==> src/rtl/dpll_pkg.sv <==
// rtl/dpll_pkg.sv - shared DPLL types, reset defaults and arithmetic helpers
package dpll_pkg;

  typedef enum logic [1:0] {IDLE, SUM, PID, UPDATE} state_t;

  localparam logic [15:0] DAC_INIT_DEFAULT = 16'h9E23;

  function automatic logic [31:0] abs32(input logic signed [31:0] x);
    return x[31] ? 32'(-x) : 32'(x);
  endfunction

  function automatic logic signed [31:0] sat32(input logic signed [31:0] x,
                                               input logic signed [31:0] lo,
                                               input logic signed [31:0] hi);
    if (x < lo) return lo;
    if (x > hi) return hi;
    return x;
  endfunction

endpackage

==> src/rtl/dpll_avg_window.sv <==
// rtl/dpll_avg_window.sv - phase history shift register with registered window sum
module dpll_avg_window #(
  parameter int W          = 16,
  parameter int DEPTH_LOG2 = 3
) (
  input  logic                             clk,
  input  logic                             reset,
  input  logic                             push,
  input  logic signed [W-1:0]              din,
  input  logic                             sum_en,
  output logic signed [W+DEPTH_LOG2-1:0]   sum
);

  localparam int DEPTH = 1 << DEPTH_LOG2;
  localparam int SW    = W + DEPTH_LOG2;

  logic signed [W-1:0]  win [DEPTH];
  logic signed [SW-1:0] total;

  // DEPTH_LOG2 guard bits make the full-window sum overflow-free
  always_comb begin
    total = '0;
    for (int i = 0; i < DEPTH; i++) begin
      total = total + SW'(win[i]);
    end
  end

  always_ff @(posedge clk or negedge reset) begin
    if (!reset) begin
      for (int i = 0; i < DEPTH; i++) begin
        win[i] <= '0;
      end
      sum <= '0;
    end else begin
      if (push) begin
        win[0] <= din;
        for (int i = 1; i < DEPTH; i++) begin
          win[i] <= win[i-1];
        end
      end
      if (sum_en) begin
        sum <= total;
      end
    end
  end

endmodule

==> src/rtl/dpll_loop_filter.sv <==
// rtl/dpll_loop_filter.sv - PI loop filter driving the disciplined-oscillator DAC
module dpll_loop_filter
  import dpll_pkg::*;
#(
  parameter int               PHASE_W    = 16,
  parameter int               FREQ_W     = 32,
  parameter int               DAC_W      = 16,
  parameter int               AVG_LOG2   = 3,
  parameter int               KP_FREQ    = 20,
  parameter int               I_SHIFT    = 4,
  parameter int               PHASE_LIM  = 10,
  parameter int               FREQ_LIM   = 500,
  parameter int               STEP_LIM   = 1000,
  parameter logic [DAC_W-1:0] DAC_INIT   = DAC_INIT_DEFAULT,
  parameter int               LOCK_TOL   = 2,
  parameter int               LOCK_COUNT = 16
) (
  input  logic               clk_200,
  input  logic               reset,
  input  logic               sample_valid,
  input  logic [PHASE_W-1:0] phase_err,
  input  logic [FREQ_W-1:0]  freq_err,
  input  logic               hold,
  output logic [DAC_W-1:0]   dac_val,
  output logic               dac_valid,
  output logic [31:0]        pid_out,
  output logic               locked,
  output logic [15:0]        reject_cnt,
  output logic               overrun
);

  localparam int SUM_W = PHASE_W + AVG_LOG2;
  localparam int LC_W  = $clog2(LOCK_COUNT + 1);
  localparam logic signed [31:0] KP_S   = KP_FREQ;
  localparam logic signed [31:0] STEP_S = STEP_LIM;
  localparam logic [LC_W-1:0]    LC_MAX = LC_W'(LOCK_COUNT);

  state_t                   state;
  logic signed [31:0]       phase_last, freq_last, prop;
  logic [LC_W-1:0]          lock_cnt;
  logic signed [SUM_W-1:0]  win_sum;

  logic signed [31:0]       phase_s, freq_s, phase_used, freq_used, prop_next;
  logic signed [31:0]       pid_raw, pid_next;
  logic                     phase_ok, freq_ok, capture;
  logic [1:0]               n_rej;
  logic [16:0]              rej_sum;
  logic [15:0]              rej_next;
  logic [LC_W-1:0]          lock_next;
  logic signed [DAC_W+1:0]  dac_sum;
  logic [DAC_W-1:0]         dac_next;

  always_comb begin
    phase_s    = 32'($signed(phase_err));
    freq_s     = 32'($signed(freq_err));
    phase_ok   = abs32(phase_s) <= 32'(PHASE_LIM);
    freq_ok    = abs32(freq_s) <= 32'(FREQ_LIM);
    phase_used = phase_ok ? phase_s : phase_last;
    freq_used  = freq_ok ? freq_s : freq_last;
    prop_next  = freq_used * KP_S + phase_used;
    capture    = (state == IDLE) && sample_valid && !hold;

    n_rej    = {1'b0, ~phase_ok} + {1'b0, ~freq_ok};
    rej_sum  = {1'b0, reject_cnt} + {15'b0, n_rej};
    rej_next = rej_sum[16] ? 16'hFFFF : rej_sum[15:0];

    lock_next = '0;
    if (abs32(phase_used) <= 32'(LOCK_TOL) && n_rej == 2'd0) begin
      lock_next = (lock_cnt == LC_MAX) ? lock_cnt : lock_cnt + 1'b1;
    end

    pid_raw  = prop + (32'(win_sum) >>> I_SHIFT);
    pid_next = sat32(pid_raw, -STEP_S, STEP_S);

    // |pid_out| <= STEP_LIM keeps the sum inside DAC_W+2 signed bits
    dac_sum = $signed({2'b00, dac_val}) + $signed(pid_out[DAC_W+1:0]);
    if (dac_sum[DAC_W+1])  dac_next = '0;
    else if (dac_sum[DAC_W]) dac_next = '1;
    else                   dac_next = dac_sum[DAC_W-1:0];
  end

  dpll_avg_window #(
    .W          (PHASE_W),
    .DEPTH_LOG2 (AVG_LOG2)
  ) u_avg (
    .clk    (clk_200),
    .reset  (reset),
    .push   (capture),
    .din    ($signed(phase_used[PHASE_W-1:0])),
    .sum_en (state == SUM),
    .sum    (win_sum)
  );

  always_ff @(posedge clk_200 or negedge reset) begin
    if (!reset) begin
      state      <= IDLE;
      phase_last <= '0;
      freq_last  <= '0;
      prop       <= '0;
      lock_cnt   <= '0;
      locked     <= 1'b0;
      reject_cnt <= '0;
      overrun    <= 1'b0;
      pid_out    <= '0;
      dac_val    <= DAC_INIT;
      dac_valid  <= 1'b0;
    end else begin
      dac_valid <= 1'b0;
      if (sample_valid && state != IDLE) overrun <= 1'b1;
      case (state)
        IDLE: if (capture) begin
          phase_last <= phase_used;
          freq_last  <= freq_used;
          prop       <= prop_next;
          reject_cnt <= rej_next;
          lock_cnt   <= lock_next;
          locked     <= (lock_next == LC_MAX);
          state      <= SUM;
        end
        SUM: state <= PID;
        PID: begin
          pid_out <= pid_next;
          state   <= UPDATE;
        end
        UPDATE: begin
          if (!hold) begin
            dac_val   <= dac_next;
            dac_valid <= 1'b1;
          end
          state <= IDLE;
        end
        default: state <= IDLE;
      endcase
      if (hold) begin
        lock_cnt <= '0;
        locked   <= 1'b0;
      end
    end
  end

endmodule

==> config.mk <==
export PLATFORM = asap7
export DESIGN_NAME = dpll_loop_filter
export DESIGN_NICKNAME = d
export VERILOG_FILES = /design/src/rtl/dpll_pkg.sv /design/src/rtl/dpll_avg_window.sv /design/src/rtl/dpll_loop_filter.sv
export SDC_FILE = /design/constraint.sdc
export NUM_CORES = 1
export LEC_CHECK = 0
export BUFFER_PORTS_ARGS = -buffer_cell BUFx3_ASAP7_75t_R
export CORE_ASPECT_RATIO = 0.9
export CORE_MARGIN = 1
export CORE_UTILIZATION = 35
export CORNER = TC
export DETAILED_ROUTE_END_ITERATION = 10
export PLACE_DENSITY = 0.5
export SLEW_MARGIN = 20
export SYNTH_ARGS = -nofsm -noshare
export SYNTH_HDL_FRONTEND = slang
export SYNTH_SLANG_ARGS = --single-unit
==> constraint.sdc <==
# times in ps, capacitances in fF
create_clock -name clk_200 -period 1305 [get_ports clk_200]
set_clock_uncertainty 20 [all_clocks]
set_input_delay 130.5 -clock clk_200 [delete_from_list [all_inputs] [get_ports clk_200]]
set_output_delay 130.5 -clock clk_200 [all_outputs]
set_load 5 [all_outputs]
Word level (Yosys, flattened, before mapping)
Cells that the tools add are included.
{"block": "word_totals", "ff_bits": 317, "inputBits": 52, "output_inout_bits": 67}
{"block": "op_classes", "n_addsub": 16, "mul": 1, "magnitude_cmp": 5, "n_eq_ne": 6, "n_mux": 27, "n_bitwise": 3, "reduce_logical": 13}
{"op": "32-bit 2-to-1 mux", "n": 9}
{"op": "19-bit by 16-bit adder with 19-bit output", "n": 5}
{"op": "32-bit negation", "n": 2}
{"op": "16-bit 2-to-1 mux", "n": 3}
{"op": "32-bit by 15-bit adder with 32-bit output", "n": 1}
{"op": "32-bit adder", "n": 1}
{"op": "32-bit by 11-bit > comparator with 1-bit output, second input constant", "n": 1}
{"op": "32-bit by 2-bit less-or-equal comparator with 1-bit output, second input constant", "n": 1}
{"op": "32-bit by 4-bit less-or-equal comparator with 1-bit output, second input constant", "n": 1}
{"op": "32-bit by 9-bit less-or-equal comparator with 1-bit output, second input constant", "n": 1}
{"op": "32-bit by 11-bit less-than comparator with 1-bit output, second input constant", "n": 1}
{"op": "32-bit by 4-bit multiplier with 30-bit output, second input constant", "n": 1}
{"op": "16-bit negation with 32-bit output", "n": 1}
{"op": "5-bit 2-to-1 mux", "n": 5}
{"op": "17-bit by 16-bit adder with 18-bit output", "n": 1}
{"op": "17-bit by 18-bit adder with 18-bit output", "n": 1}
{"op": "16-bit by 16-bit adder with 17-bit output", "n": 1}
{"op": "16-bit by 2-bit adder with 17-bit output", "n": 1}
{"op": "5-bit == test, second input constant", "n": 2}
{"op": "1-bit 2-to-1 mux", "n": 8}
{"op": "2-bit case mux with 4 select lines", "n": 1}
{"op": "2-bit AND reduction", "n": 3}
{"op": "2-bit nonzero test", "n": 3}
{"op": "5-bit by 1-bit adder with 5-bit output, second input constant", "n": 1}
{"op": "9 further kinds", "n": 16}

Longest topological paths before layout
Gate-level depths: netlist (run 1).
{"block": "depth", "depth_word": 13, "ltp_mapped": 32, "mapped_depth_nobuf": 29}

Cells and area by module
From an unflattened synthesis (run 1), not the netlist that was laid out.
{"block": "unflattened", "hier_cells": 2918, "area_unflattened_um2": 381.996}
{"mod": "dpll_loop_filter", "n_inst": 1, "cells_each": 1968, "area_per_inst_um2": 247.014, "seq_area_each_um2": 54.967}
{"mod": "dpll_avg_window", "n_inst": 1, "cells_each": 950, "area_per_inst_um2": 134.982, "seq_area_each_um2": 55.725}

Worst setup path before layout (run 1)
Ideal clock, no wire load.
{"block": "synth_timing", "path_type": "input port to flip-flop", "start": "input freq_err[6]", "end": "register prop[30]", "setup_ps": 28.4, "arrival_ps": 1055.4, "t_required_ps": 1256.6, "path_slack_ps": 201.2, "cell_stages": 30, "path_buffers": 6, "cell_sequence": "BUFx2 > OR4x1 > OR4x1 > BUFx6f > OA21x2 > OR3x1 > OR5x1 > OR4x2 > INVx4 > BUFx6f > BUFx4f > BUFx3 > BUFx2 > NAND2x1 > OA21x2 > FAx1 > INVx1 > OR2x2 > OR2x2 > AND2x2 > OAI21x1 > AOI211x1 > OA211x2 > AO211x2 > OA211x2 > AO221x1 > OA211x2 > AO221x1 > AO21x1 > AOI221x1"}
{"block": "synth_between", "elab_chain_len": 6}
{"element": "from (decl)", "line_no": "dpll_loop_filter.sv:22", "source": "input logic [FREQ_W-1:0] freq_err,"}
{"element": "32-bit negation", "line_no": "dpll_pkg.sv:9", "source": "return x[31] ? 32'(-x) : 32'(x);"}
{"element": "32-bit 2-to-1 mux", "line_no": "dpll_pkg.sv:9"}
{"element": "32-bit by 9-bit less-or-equal comparator with 1-bit output", "line_no": "dpll_loop_filter.sv:57", "source": "freq_ok = abs32(freq_s) <= 32'(FREQ_LIM);"}
{"element": "32-bit 2-to-1 mux (*)", "line_no": "dpll_loop_filter.sv:59", "source": "freq_used = freq_ok ? freq_s : freq_last;"}
{"element": "32-bit by 4-bit multiplier with 30-bit output (*)", "line_no": "dpll_loop_filter.sv:60", "source": "prop_next = freq_used * KP_S + phase_used;"}
{"element": "32-bit adder (*)", "line_no": "dpll_loop_filter.sv:60"}
{"element": "to (signal assigned)", "line_no": "dpll_loop_filter.sv:114", "source": "prop <= prop_next;"}
{"element": "to (decl)", "line_no": "dpll_loop_filter.sv:39", "source": "logic signed [31:0] phase_last, freq_last, prop;"}
Every way passes the cells marked *; elsewhere a longest branch is shown, timed or not.
A chain may end at the register's enable or synchronous reset.

==> flow_metrics.env, run 1 <==
export IMPL_status="finished, final reports clean"
export IMPL_io_pins=119
export IMPL_period_needed_ps=1160
export IMPL_swShare_pct=43.6
export IMPL_rows=111
export IMPL_synth_comb_area_leader="compound AO/OA/AOI/OAI gates"
export IMPL_cts_tree="done"
export IMPL_synthArstFlopShare_pct=100
export IMPL_yosys_area_top_type="DFFASRHQNx1"
export IMPL_syn_inst=2614
export IMPL_ir_drop_mv=6.27
export IMPL_seq_power_share_pct=17.7
export IMPL_final_cells=3167
export IMPL_avgSynthCellArea_um2=0.135
export IMPL_drt_initial_drc_count=579
export IMPL_synth_xor_area_share_pct=10.7
export IMPL_gp_congestion=0.561
export IMPL_cp_arrival_ps=1208
export IMPL_synth_simple_area_share_pct=19.3
export IMPL_timing_final_crit_share_pct=88.9
export IMPL_yosys_warnings=1
export IMPL_routed_via_density=7.74
export IMPL_hold_path_class="in -> async"
export IMPL_track_usage_pct=8.08
export IMPL_hold_viol_final=0
export IMPL_via_count=24514
export IMPL_setup_worst_path_class="reg -> reg"
export IMPL_gr_total_overflow=0
export IMPL_p_per_area_nw_per_um2=6440
export IMPL_wl_per_cell_um=2.47
export IMPL_clk_latency_ps=94
export IMPL_startpoint_type="flip-flop"
export IMPL_dr_pass1_iters=5
export IMPL_fp_dieW_um=35.4
export IMPL_grt_pass1_vias=21975
export IMPL_path_max_fanout=6
export IMPL_power_mw=2.44
export IMPL_layout_nets=3038
export IMPL_final_cell_mix="INVx1, DFFASRHQNx1, TIEHIx1, OA21x2, AO21x1"
export IMPL_synth_area_leaders="DFFASRHQNx1, XNOR2x2, FAx1"
export IMPL_synth_compound_area_share_pct=24.4
export IMPL_clk_pin_slew_ps=16
export IMPL_dieArea_um2=1140
export IMPL_area_growth_pct=7.92
export IMPL_holdWs_ps=21.4
export IMPL_critical_path_max_stage_delay_ps=98
export IMPL_ys_seq_area_share_pct=29.3
export IMPL_clkSinkCount=272
export IMPL_grt_max_degree=129
export IMPL_rsz0062_at_grt="no"
export IMPL_worst_path_most_repeated_cell="MAJx2"
export IMPL_htree_levels=1
export IMPL_synth_main_ff_cell="DFFASRHQNx1"
export IMPL_cp_end_kind="flip-flop"
export IMPL_p_int_mw=1.38
export IMPL_hold_buffers=0
export IMPL_route_detailed_drc=0
export IMPL_nFillCells=4828
export IMPL_cp_required_ps=1353
export IMPL_ant_nets=0
export IMPL_n_antenna_cell=0
export IMPL_core_um2=1000
export IMPL_wirelength_mm=7.81
export IMPL_ctsLongestPathBuffers=3
export IMPL_power_frac_comb_pct=74.0
export IMPL_syn_area_um2=352
export IMPL_synthAdderAreaFrac_pct=9.19
export IMPL_p_leak_nw=333
export IMPL_fin_util_pct=38.0
export IMPL_slew_headroom_pct=24.2
export IMPL_synth_seq_cells=272
export IMPL_finalMaxSlewViolations=0
export IMPL_setup_tns_final_ps=0
export IMPL_die_y_um=32.1
export IMPL_ctsResizeCount=0
export IMPL_fmax_ghz=0.862
export IMPL_ys_types=48
export IMPL_final_common_cell="INVx1"
export IMPL_p_clk_share_pct=8.3
export IMPL_slowest_stage="FAx1"
export IMPL_grt_pass1_wl_mm=12.2
export IMPL_drv_cap=0
export IMPL_hpwlAfterDp_mm=5.88
export IMPL_tightestPinTransition_ps=242
export IMPL_p_sw_mw=1.07
export IMPL_synth_top_area_share_pct=29.3
export IMPL_io_buffers=118
export IMPL_cts_root_buffer="BUFx8"
export IMPL_start_util_pct=35.2
export IMPL_cts_setup_buffers=0
export IMPL_place_inst=3130
export IMPL_numCtsBuffers=19
export IMPL_final_setup_viol_count=0
export IMPL_drive_above_1_share_pct=33.0
[area by class of cell]
| class | count | area [um2] | share of cell area, % |
|---|---|---|---|
| flip-flops and latches | 272 | 103 | 27.1 |
| repair buffers | 139 | 13.8 | 3.62 |
| clock buffers | 25 | 6.49 | 1.71 |
| inverters | 277 | 12.2 | 3.21 |
| clock inverters | 6 | 0.612 | 0.161 |
| multi-input cells | 1898 | 224 | 58.9 |
| well taps | 278 | 8.11 | 2.13 |
| tie cells | 272 | 11.9 | 3.13 |
[kinds of logic (layout without fill, tap and decap cells)]
| logic type | count (synthesis) | in the layout |
|---|---|---|
| compound gates | 752 | 752 |
| xor+xnor | 235 | 235 |
| fa+ha+maj | 187 | 187 |
| buf+inv | 443 | 447 |
| flops | 272 | 272 |
| other cells | 1 | 272 |
| simple gates | 724 | 724 |
[routing by layer]
layer	track usage [%]	vias up	routed length, um
M5	1.10	0	138
M2	21.2	14433	3460
M1	-	9006	-
M7	0	-	0
M4	1.25	81	494
M3	15.8	994	3710
M6	0	0	0
[synth_stat cells, types with 4 or more instances]
| library cell | instances |
|---|---|
| AOI211x1 | 12 |
| AOI221x1 | 7 |
| BUFx2 | 150 |
| FAx1 | 107 |
| AND3x1 | 104 |
| BUFx3 | 4 |
| AO211x2 | 12 |
| OR5x1 | 18 |
| AO21x2 | 5 |
| NOR2x1 | 73 |
| AO221x1 | 13 |
| NOR3x1 | 19 |
| NAND3x1 | 8 |
| AO22x1 | 15 |
| AND4x1 | 31 |
| AO21x1 | 195 |
| OR3x1 | 91 |
| OA21x2 | 200 |
| BUFx6f | 9 |
| OA31x2 | 10 |
| INVx1 | 276 |
| OR4x1 | 59 |
| MAJx2 | 80 |
| OA22x2 | 8 |
| XNOR2x2 | 166 |
| XNOR2x1 | 4 |
| OA222x2 | 6 |
| AOI21x1 | 92 |
| AND5x1 | 15 |
| OAI21x1 | 91 |
| AO32x1 | 12 |
| XOR2x2 | 65 |
| AOI22x1 | 8 |
| AND2x2 | 97 |
| OA211x2 | 48 |
| NAND2x1 | 141 |
| DFFASRHQNx1 | 272 |
| OR2x2 | 65 |
| AO31x2 | 10 |
[final timing paths]
kind	to	slack, ps	depth (start not counted)	start
max in group asynchronous	u_avg.win[42]$_DFFE_PN0P_	1007	5	reset
max	u_avg.sum[18]$_DFFE_PN0P_	145	27	phase_last[1]$_DFFE_PN0P_
min reg2reg	phase_last[30]$_DFFE_PN0P_	38	1	phase_last[30]$_DFFE_PN0P_
max reg2reg	u_avg.sum[18]$_DFFE_PN0P_	145	27	phase_last[1]$_DFFE_PN0P_
min	prop[31]$_DFFE_PN0P_	21	1	reset
min in group clk_200	phase_last[30]$_DFFE_PN0P_	38	1	phase_last[30]$_DFFE_PN0P_
[worst max-delay path, delay by kind of cell (launching register included)]
kind | cells | cell delay (ps)
adder cells (fa/ha/maj) | 20 | 842
XOR/XNOR | 3 | 94
flip-flops | 1 | 91
buffers and inverters | 2 | 33
AND/OR/NAND/NOR | 1 | 30
AO/OA/AOI/OAI | 1 | 20
[metrics by stage]
stage | instance area, um2 | setup slack [ps]
floorplan | 364 | 201
global placement | 371 | 162
detailed placement | 371 | 151
CTS | 378 | 146
global route | 380 | 101
finish | 380 | 145
[registers in the layout (all words and copies together), names as in the netlist]
name	cells
u_avg.win	112
reject_cnt	16
freq_last	30
dac_valid	1
locked	1
state	2
phase_last	32
prop	30
overrun	1
pid_out	11
u_avg.sum	15
lock_cnt	5
dac_val	16
[power by group through the flow]
| stage | Combinational (mW) | Sequential (mW) | Clock [mW] |
|---|---|---|---|
| 6_report | 1.81 | 0.432 | 0.203 |
| 5_1_grt | 1.90 | 0.438 | 0.215 |
| 4_1_cts | 1.82 | 0.433 | 0.207 |
| 3_5_place_dp | 1.82 | 0.438 | 0 |
| 3_3_place_gp | 1.81 | 0.437 | 0 |
| 2_1_floorplan | 1.64 | 0.419 | 0 |
No activity file was read; power rests on OpenSTA's default activity.
==> run 2: changes to the inputs <==
GPL_TIMING_DRIVEN = 0   (was unset)
SKIP_LAST_GASP = 1   (was unset)
==> flow_metrics.env, run 2 (same netlist as run 1, synthesis figures left out) <==
export IMPL_status="finished, final reports clean"
export IMPL_setup_tns_final_ps=0
export IMPL_final_cell_mix="INVx1, DFFASRHQNx1, TIEHIx1, OA21x2, AO21x1"
export IMPL_drv_cap=0
export IMPL_critical_path_max_stage_delay_ps=99
export IMPL_fmax_ghz=0.838
export IMPL_dieArea_um2=1140
export IMPL_crit_buf_inv=3
export IMPL_wl_per_cell_um=2.67
export IMPL_final_common_cell="INVx1"
export IMPL_swShare_pct=45.4
export IMPL_hold_path_class="in -> async"
export IMPL_ctsResizeCount=0
export IMPL_cp_required_ps=1354
export IMPL_timing_final_crit_share_pct=91.4
export IMPL_drt_initial_drc_count=584
export IMPL_ir_drop_mv=7.07
export IMPL_critical_path_top_delay_family="adder cells"
export IMPL_slew_headroom_pct=29.9
export IMPL_rows=111
export IMPL_multi_input_area_um2=224
export IMPL_clkSinkCount=272
export IMPL_track_usage_pct=9.16
export IMPL_ctsLongestPathBuffers=3
export IMPL_cts_setup_buffers=0
export IMPL_via_count=25648
export IMPL_cts_root_buffer="BUFx8"
export IMPL_nFillCells=4964
export IMPL_routed_via_density=7.74
export IMPL_layout_nets=3179
export IMPL_area_growth_pct=11.3
export IMPL_period_needed_ps=1193
export IMPL_power_frac_comb_pct=74.8
export IMPL_cp_end_kind="flip-flop"
export IMPL_fp_dieW_um=35.4
export IMPL_hold_buffers=0
export IMPL_p_leak_nw=350
export IMPL_dr_wl_m3_mm=4.22
export IMPL_core_um2=1000
export IMPL_regMostFlops="u_avg.win"
export IMPL_io_buffers=109
export IMPL_wirelength_m2_mm=3.84
export IMPL_path_max_fanout=6
export IMPL_grt_pass1_vias=23059
export IMPL_route_detailed_drc=0
export IMPL_dr_pass1_iters=4
export IMPL_gp_congestion=0.580
export IMPL_cp_arrival_ps=1242
export IMPL_hold_viol_final=0
export IMPL_slowest_stage="DFFASRHQNx1"
export IMPL_p_sw_mw=1.17
export IMPL_seq_power_share_pct=16.5
export IMPL_power_mw=2.57
export IMPL_htree_levels=1
export IMPL_gr_total_overflow=0
export IMPL_cts_tree="done"
export IMPL_io_pins=119
export IMPL_startpoint_type="flip-flop"
export IMPL_final_setup_viol_count=0
export IMPL_wirelength_mm=8.83
export IMPL_reg_top3="u_avg.win x112, phase_last x32"
export IMPL_die_y_um=32.1
export IMPL_setup_worst_path_class="reg -> reg"
export IMPL_grt_pass1_wl_mm=13.4
export IMPL_n_antenna_cell=0
export IMPL_clk_pin_slew_ps=16
export IMPL_rsz0062_at_grt="no"
export IMPL_hpwlAfterDp_mm=7.00
export IMPL_tightestPinTransition_ps=224
export IMPL_r2r_setup_slack_ps=112
export IMPL_largest_reg_flops=112
export IMPL_start_util_pct=35.2
export IMPL_ant_nets=0
export IMPL_seq_area_um2=103
export IMPL_p_int_mw=1.40
export IMPL_numCtsBuffers=20
export IMPL_clk_latency_ps=95
export IMPL_worst_path_most_repeated_cell="MAJx2"
export IMPL_p_per_area_nw_per_um2=6570
export IMPL_grt_max_degree=100
export IMPL_drive_above_1_share_pct=36.2
export IMPL_p_clk_share_pct=8.7
export IMPL_dr_wl_m4_um=625
export IMPL_finalMaxSlewViolations=0
-- run 2: power by group through the flow --
| stage | combinational (mW) | clock (mW) | sequential, mW |
|---|---|---|---|
| 2_1_floorplan | 1.64 | 0 | 0.419 |
| 3_3_place_gp | 1.92 | 0 | 0.434 |
| 3_5_place_dp | 1.94 | 0 | 0.432 |
| 4_1_cts | 1.94 | 0.227 | 0.427 |
| 5_1_grt | 2.02 | 0.235 | 0.431 |
| 6_report | 1.93 | 0.223 | 0.425 |
-- run 2: worst reg2reg max path, delay by kind of cell (launching register included) --
kind | cells | stage delay [ps]
buffers and inverters | 3 | 52
adders and majority gates | 20 | 844
AOI/OAI and AO/OA | 3 | 68
and+or+nand+nor | 1 | 31
DFF | 1 | 99
xor gates and xnor gates | 2 | 56
-- run 2: final cells by class --
class                      instances  share of cell area [%]
timing repair buffer             113                    2.92
clock buffer                      28                    1.91
tie                              272                    3.04
tap                              278                    2.07
sequential                       272                    26.3
buffer                           166                    3.30
inverter                         277                    3.10
clock inverter                     8                   0.238
multi-input combinational       1898                    57.1
-- run 2: path summary, 6_finish.rpt --
| kind | start | end | cells past startpoint |
|---|---|---|---|
| max | phase_last[1]$_DFFE_PN0P_ | u_avg.sum[18]$_DFFE_PN0P_ | 29 |
| min | reset | freq_last[26]$_DFFE_PN0P_ | 1 |
| max reg2reg | phase_last[1]$_DFFE_PN0P_ | u_avg.sum[18]$_DFFE_PN0P_ | 29 |
| min reg2reg | pid_out[5]$_DFFE_PN0P_ | pid_out[5]$_DFFE_PN0P_ | 1 |
| max in group asynchronous | reset | u_avg.win[7]$_DFFE_PN0P_ | 5 |
| min in group clk_200 | pid_out[5]$_DFFE_PN0P_ | pid_out[5]$_DFFE_PN0P_ | 1 |
-- run 2: per-layer routing --
metal	vias up	global-route usage (%)	part of all wire, %
M7	-	0	0
M6	0	0	0
M5	0	1.01	1.6
M4	86	1.54	7.1
M3	1185	18.1	48
M2	15088	23.9	43
M1	9289	-	-
-- run 2: metrics by stage --
step / hold slack [ps] / setup WS, ps / area (um2) / util, % / instances
final: 15.5 / 112 / 392 / 39.2 / 3312
after global routing: 9.85 / 64.4 / 392 / 39.2 / 3312
after CTS: 8.66 / 114 / 391 / 39.1 / 3311
after detailed placement: 39.7 / 76.2 / 383 / 38.3 / 3275
after global placement: 37.5 / 79.0 / 381 / 38.1 / 3272
after floorplan: 34.9 / 201 / 364 / - / 2885
==> run 3: changes to the inputs <==
CTS_BUF_LIST = BUFx2_ASAP7_75t_R BUFx4_ASAP7_75t_R BUFx8_ASAP7_75t_R   (was unset)
==> flow_metrics.env, run 3 (same netlist as run 1, synthesis figures left out) <==
export IMPL_n_antenna_cell=0
export IMPL_cts_setup_buffers=0
export IMPL_period_needed_ps=1185
export IMPL_timing_final_crit_share_pct=90.8
export IMPL_final_common_cell="INVx1"
export IMPL_tightestPinTransition_ps=225
export IMPL_die_y_um=32.1
export IMPL_grt_pass1_vias=23304
export IMPL_io_buffers=109
export IMPL_io_pins=119
export IMPL_clk_latency_ps=89
export IMPL_cts_root_buffer="BUFx8"
export IMPL_dr_pass1_iters=4
export IMPL_final_cell_mix="INVx1, DFFASRHQNx1, TIEHIx1, OA21x2, AO21x1"
export IMPL_wl_per_cell_um=2.66
export IMPL_track_usage_pct=9.30
export IMPL_rows=111
export IMPL_ctsResizeCount=0
export IMPL_ir_drop_mv=7.01
export IMPL_clkSinkCount=272
export IMPL_core_um2=1000
export IMPL_slew_headroom_pct=29.8
export IMPL_gr_total_overflow=0
export IMPL_place_inst=3275
export IMPL_routed_via_density=7.71
export IMPL_worst_path_most_repeated_cell="MAJx2"
export IMPL_cp_end_kind="flip-flop"
export IMPL_layout_nets=3199
export IMPL_reg_top3="u_avg.win x112, phase_last x32"
export IMPL_status="finished, final reports clean"
export IMPL_drv_cap=0
export IMPL_largest_reg_flops=112
export IMPL_route_detailed_drc=0
export IMPL_hold_viol_final=0
export IMPL_wirelength_mm=8.88
export IMPL_fmax_ghz=0.844
export IMPL_cp_required_ps=1354
export IMPL_p_leak_nw=352
export IMPL_grt_max_degree=100
export IMPL_reg2reg_depth=29
export IMPL_drive_above_1_share_pct=36.8
export IMPL_placed_area_um2=383
export IMPL_ctsLongestPathBuffers=3
export IMPL_holdWs_ps=21.7
export IMPL_fp_dieW_um=35.4
export IMPL_hold_path_class="in -> async"
export IMPL_cp_arrival_ps=1234
export IMPL_dieArea_um2=1140
export IMPL_clk_pin_slew_ps=14
export IMPL_gp_congestion=0.580
export IMPL_path_max_fanout=6
export IMPL_r2r_setup_slack_ps=120
export IMPL_rsz0062_at_grt="no"
export IMPL_regMostFlops="u_avg.win"
export IMPL_ant_nets=0
export IMPL_via_count=25797
export IMPL_cp_startpoint="phase_last[1]$_DFFE_PN0P_"
export IMPL_design_area_um2=394
export IMPL_final_setup_viol_count=0
export IMPL_setup_tns_final_ps=0
export IMPL_cts_tree="done"
export IMPL_area_growth_pct=11.9
export IMPL_htree_levels=2
export IMPL_p_per_area_nw_per_um2=6590
export IMPL_finalMaxSlewViolations=0
export IMPL_slowest_stage="DFFASRHQNx1"
export IMPL_critical_path_max_stage_delay_ps=98
export IMPL_start_util_pct=35.2
export IMPL_power_mw=2.60
export IMPL_hold_buffers=0
export IMPL_grt_pass1_wl_mm=13.5
export IMPL_rr_endpoint="u_avg.sum[18]$_DFFE_PN0P_"
export IMPL_final_cells=3345
export IMPL_r2r_start="phase_last[1]$_DFFE_PN0P_"
export IMPL_startpoint_type="flip-flop"
export IMPL_hpwlAfterDp_mm=7.00
export IMPL_drt_initial_drc_count=580
export IMPL_setup_worst_path_class="reg -> reg"
export IMPL_numCtsBuffers=40
## run 3: metal layers
layer	vias to the layer above	GRT usage [%]	wire length, um
M5	0	1.39	180
M2	15070	23.9	3820
M3	1257	18.1	4210
M7	-	0	0
M4	128	2.05	669
M6	0	0	0
M1	9342	-	-
## run 3: final cells by class
cell class / count / area (um2)
Sequential cell: 272 / 103
Tie cell: 272 / 11.9
Fill cell: 5011 / 606
Tap cell: 278 / 8.11
Inverter: 277 / 12.2
Multi-Input combinational cell: 1898 / 224
Clock buffer: 65 / 10.2
Timing Repair Buffer: 113 / 11.4
Clock inverter: 4 / 0.292
Buffer: 166 / 12.9
## run 3: worst max-delay path, delay by kind of cell (launching register included)
kind	cells	cell delay, ps
simple gates	1	30
compound gates	3	68
xor+xnor	2	57
buf+inv	3	52
fa+ha+maj	20	837
flops	1	98
## run 3: how the worst max path moves through the flow
| stage | slack, ps | depth (start not counted) | to |
|---|---|---|---|
| 5_1_grt | 74 | 29 | u_avg.sum[18]$_DFFE_PN0P_ |
| 4_1_cts | 122 | 29 | u_avg.sum[18]$_DFFE_PN0P_ |
| 2_1_floorplan | 201 | 30 | prop[30]$_DFFE_PN0P_ |
| 6_report | 120 | 29 | u_avg.sum[18]$_DFFE_PN0P_ |
| 3_5_place_dp | 76 | 30 | prop[30]$_DFFE_PN0P_ |
| 3_3_place_gp | 79 | 30 | prop[30]$_DFFE_PN0P_ |
## run 3: metrics by stage
step                      util, %  worst slack (ps)
after global routing         39.4              74.0
after detailed placement     38.3              76.2
after floorplan                 -               201
final                        39.4               120
after CTS                    39.3               122
after global placement       38.1              79.0
## run 3: where the power goes
part | total, mW | leakage (nW) | internal [mW] | switching (mW)
Sequential | 0.426 | 53.5 | 0.351 | 0.0751
Combinational | 1.92 | 285 | 0.932 | 0.992
Clock | 0.246 | 13.9 | 0.148 | 0.0979
Total | 2.60 | 352 | 1.43 | 1.17
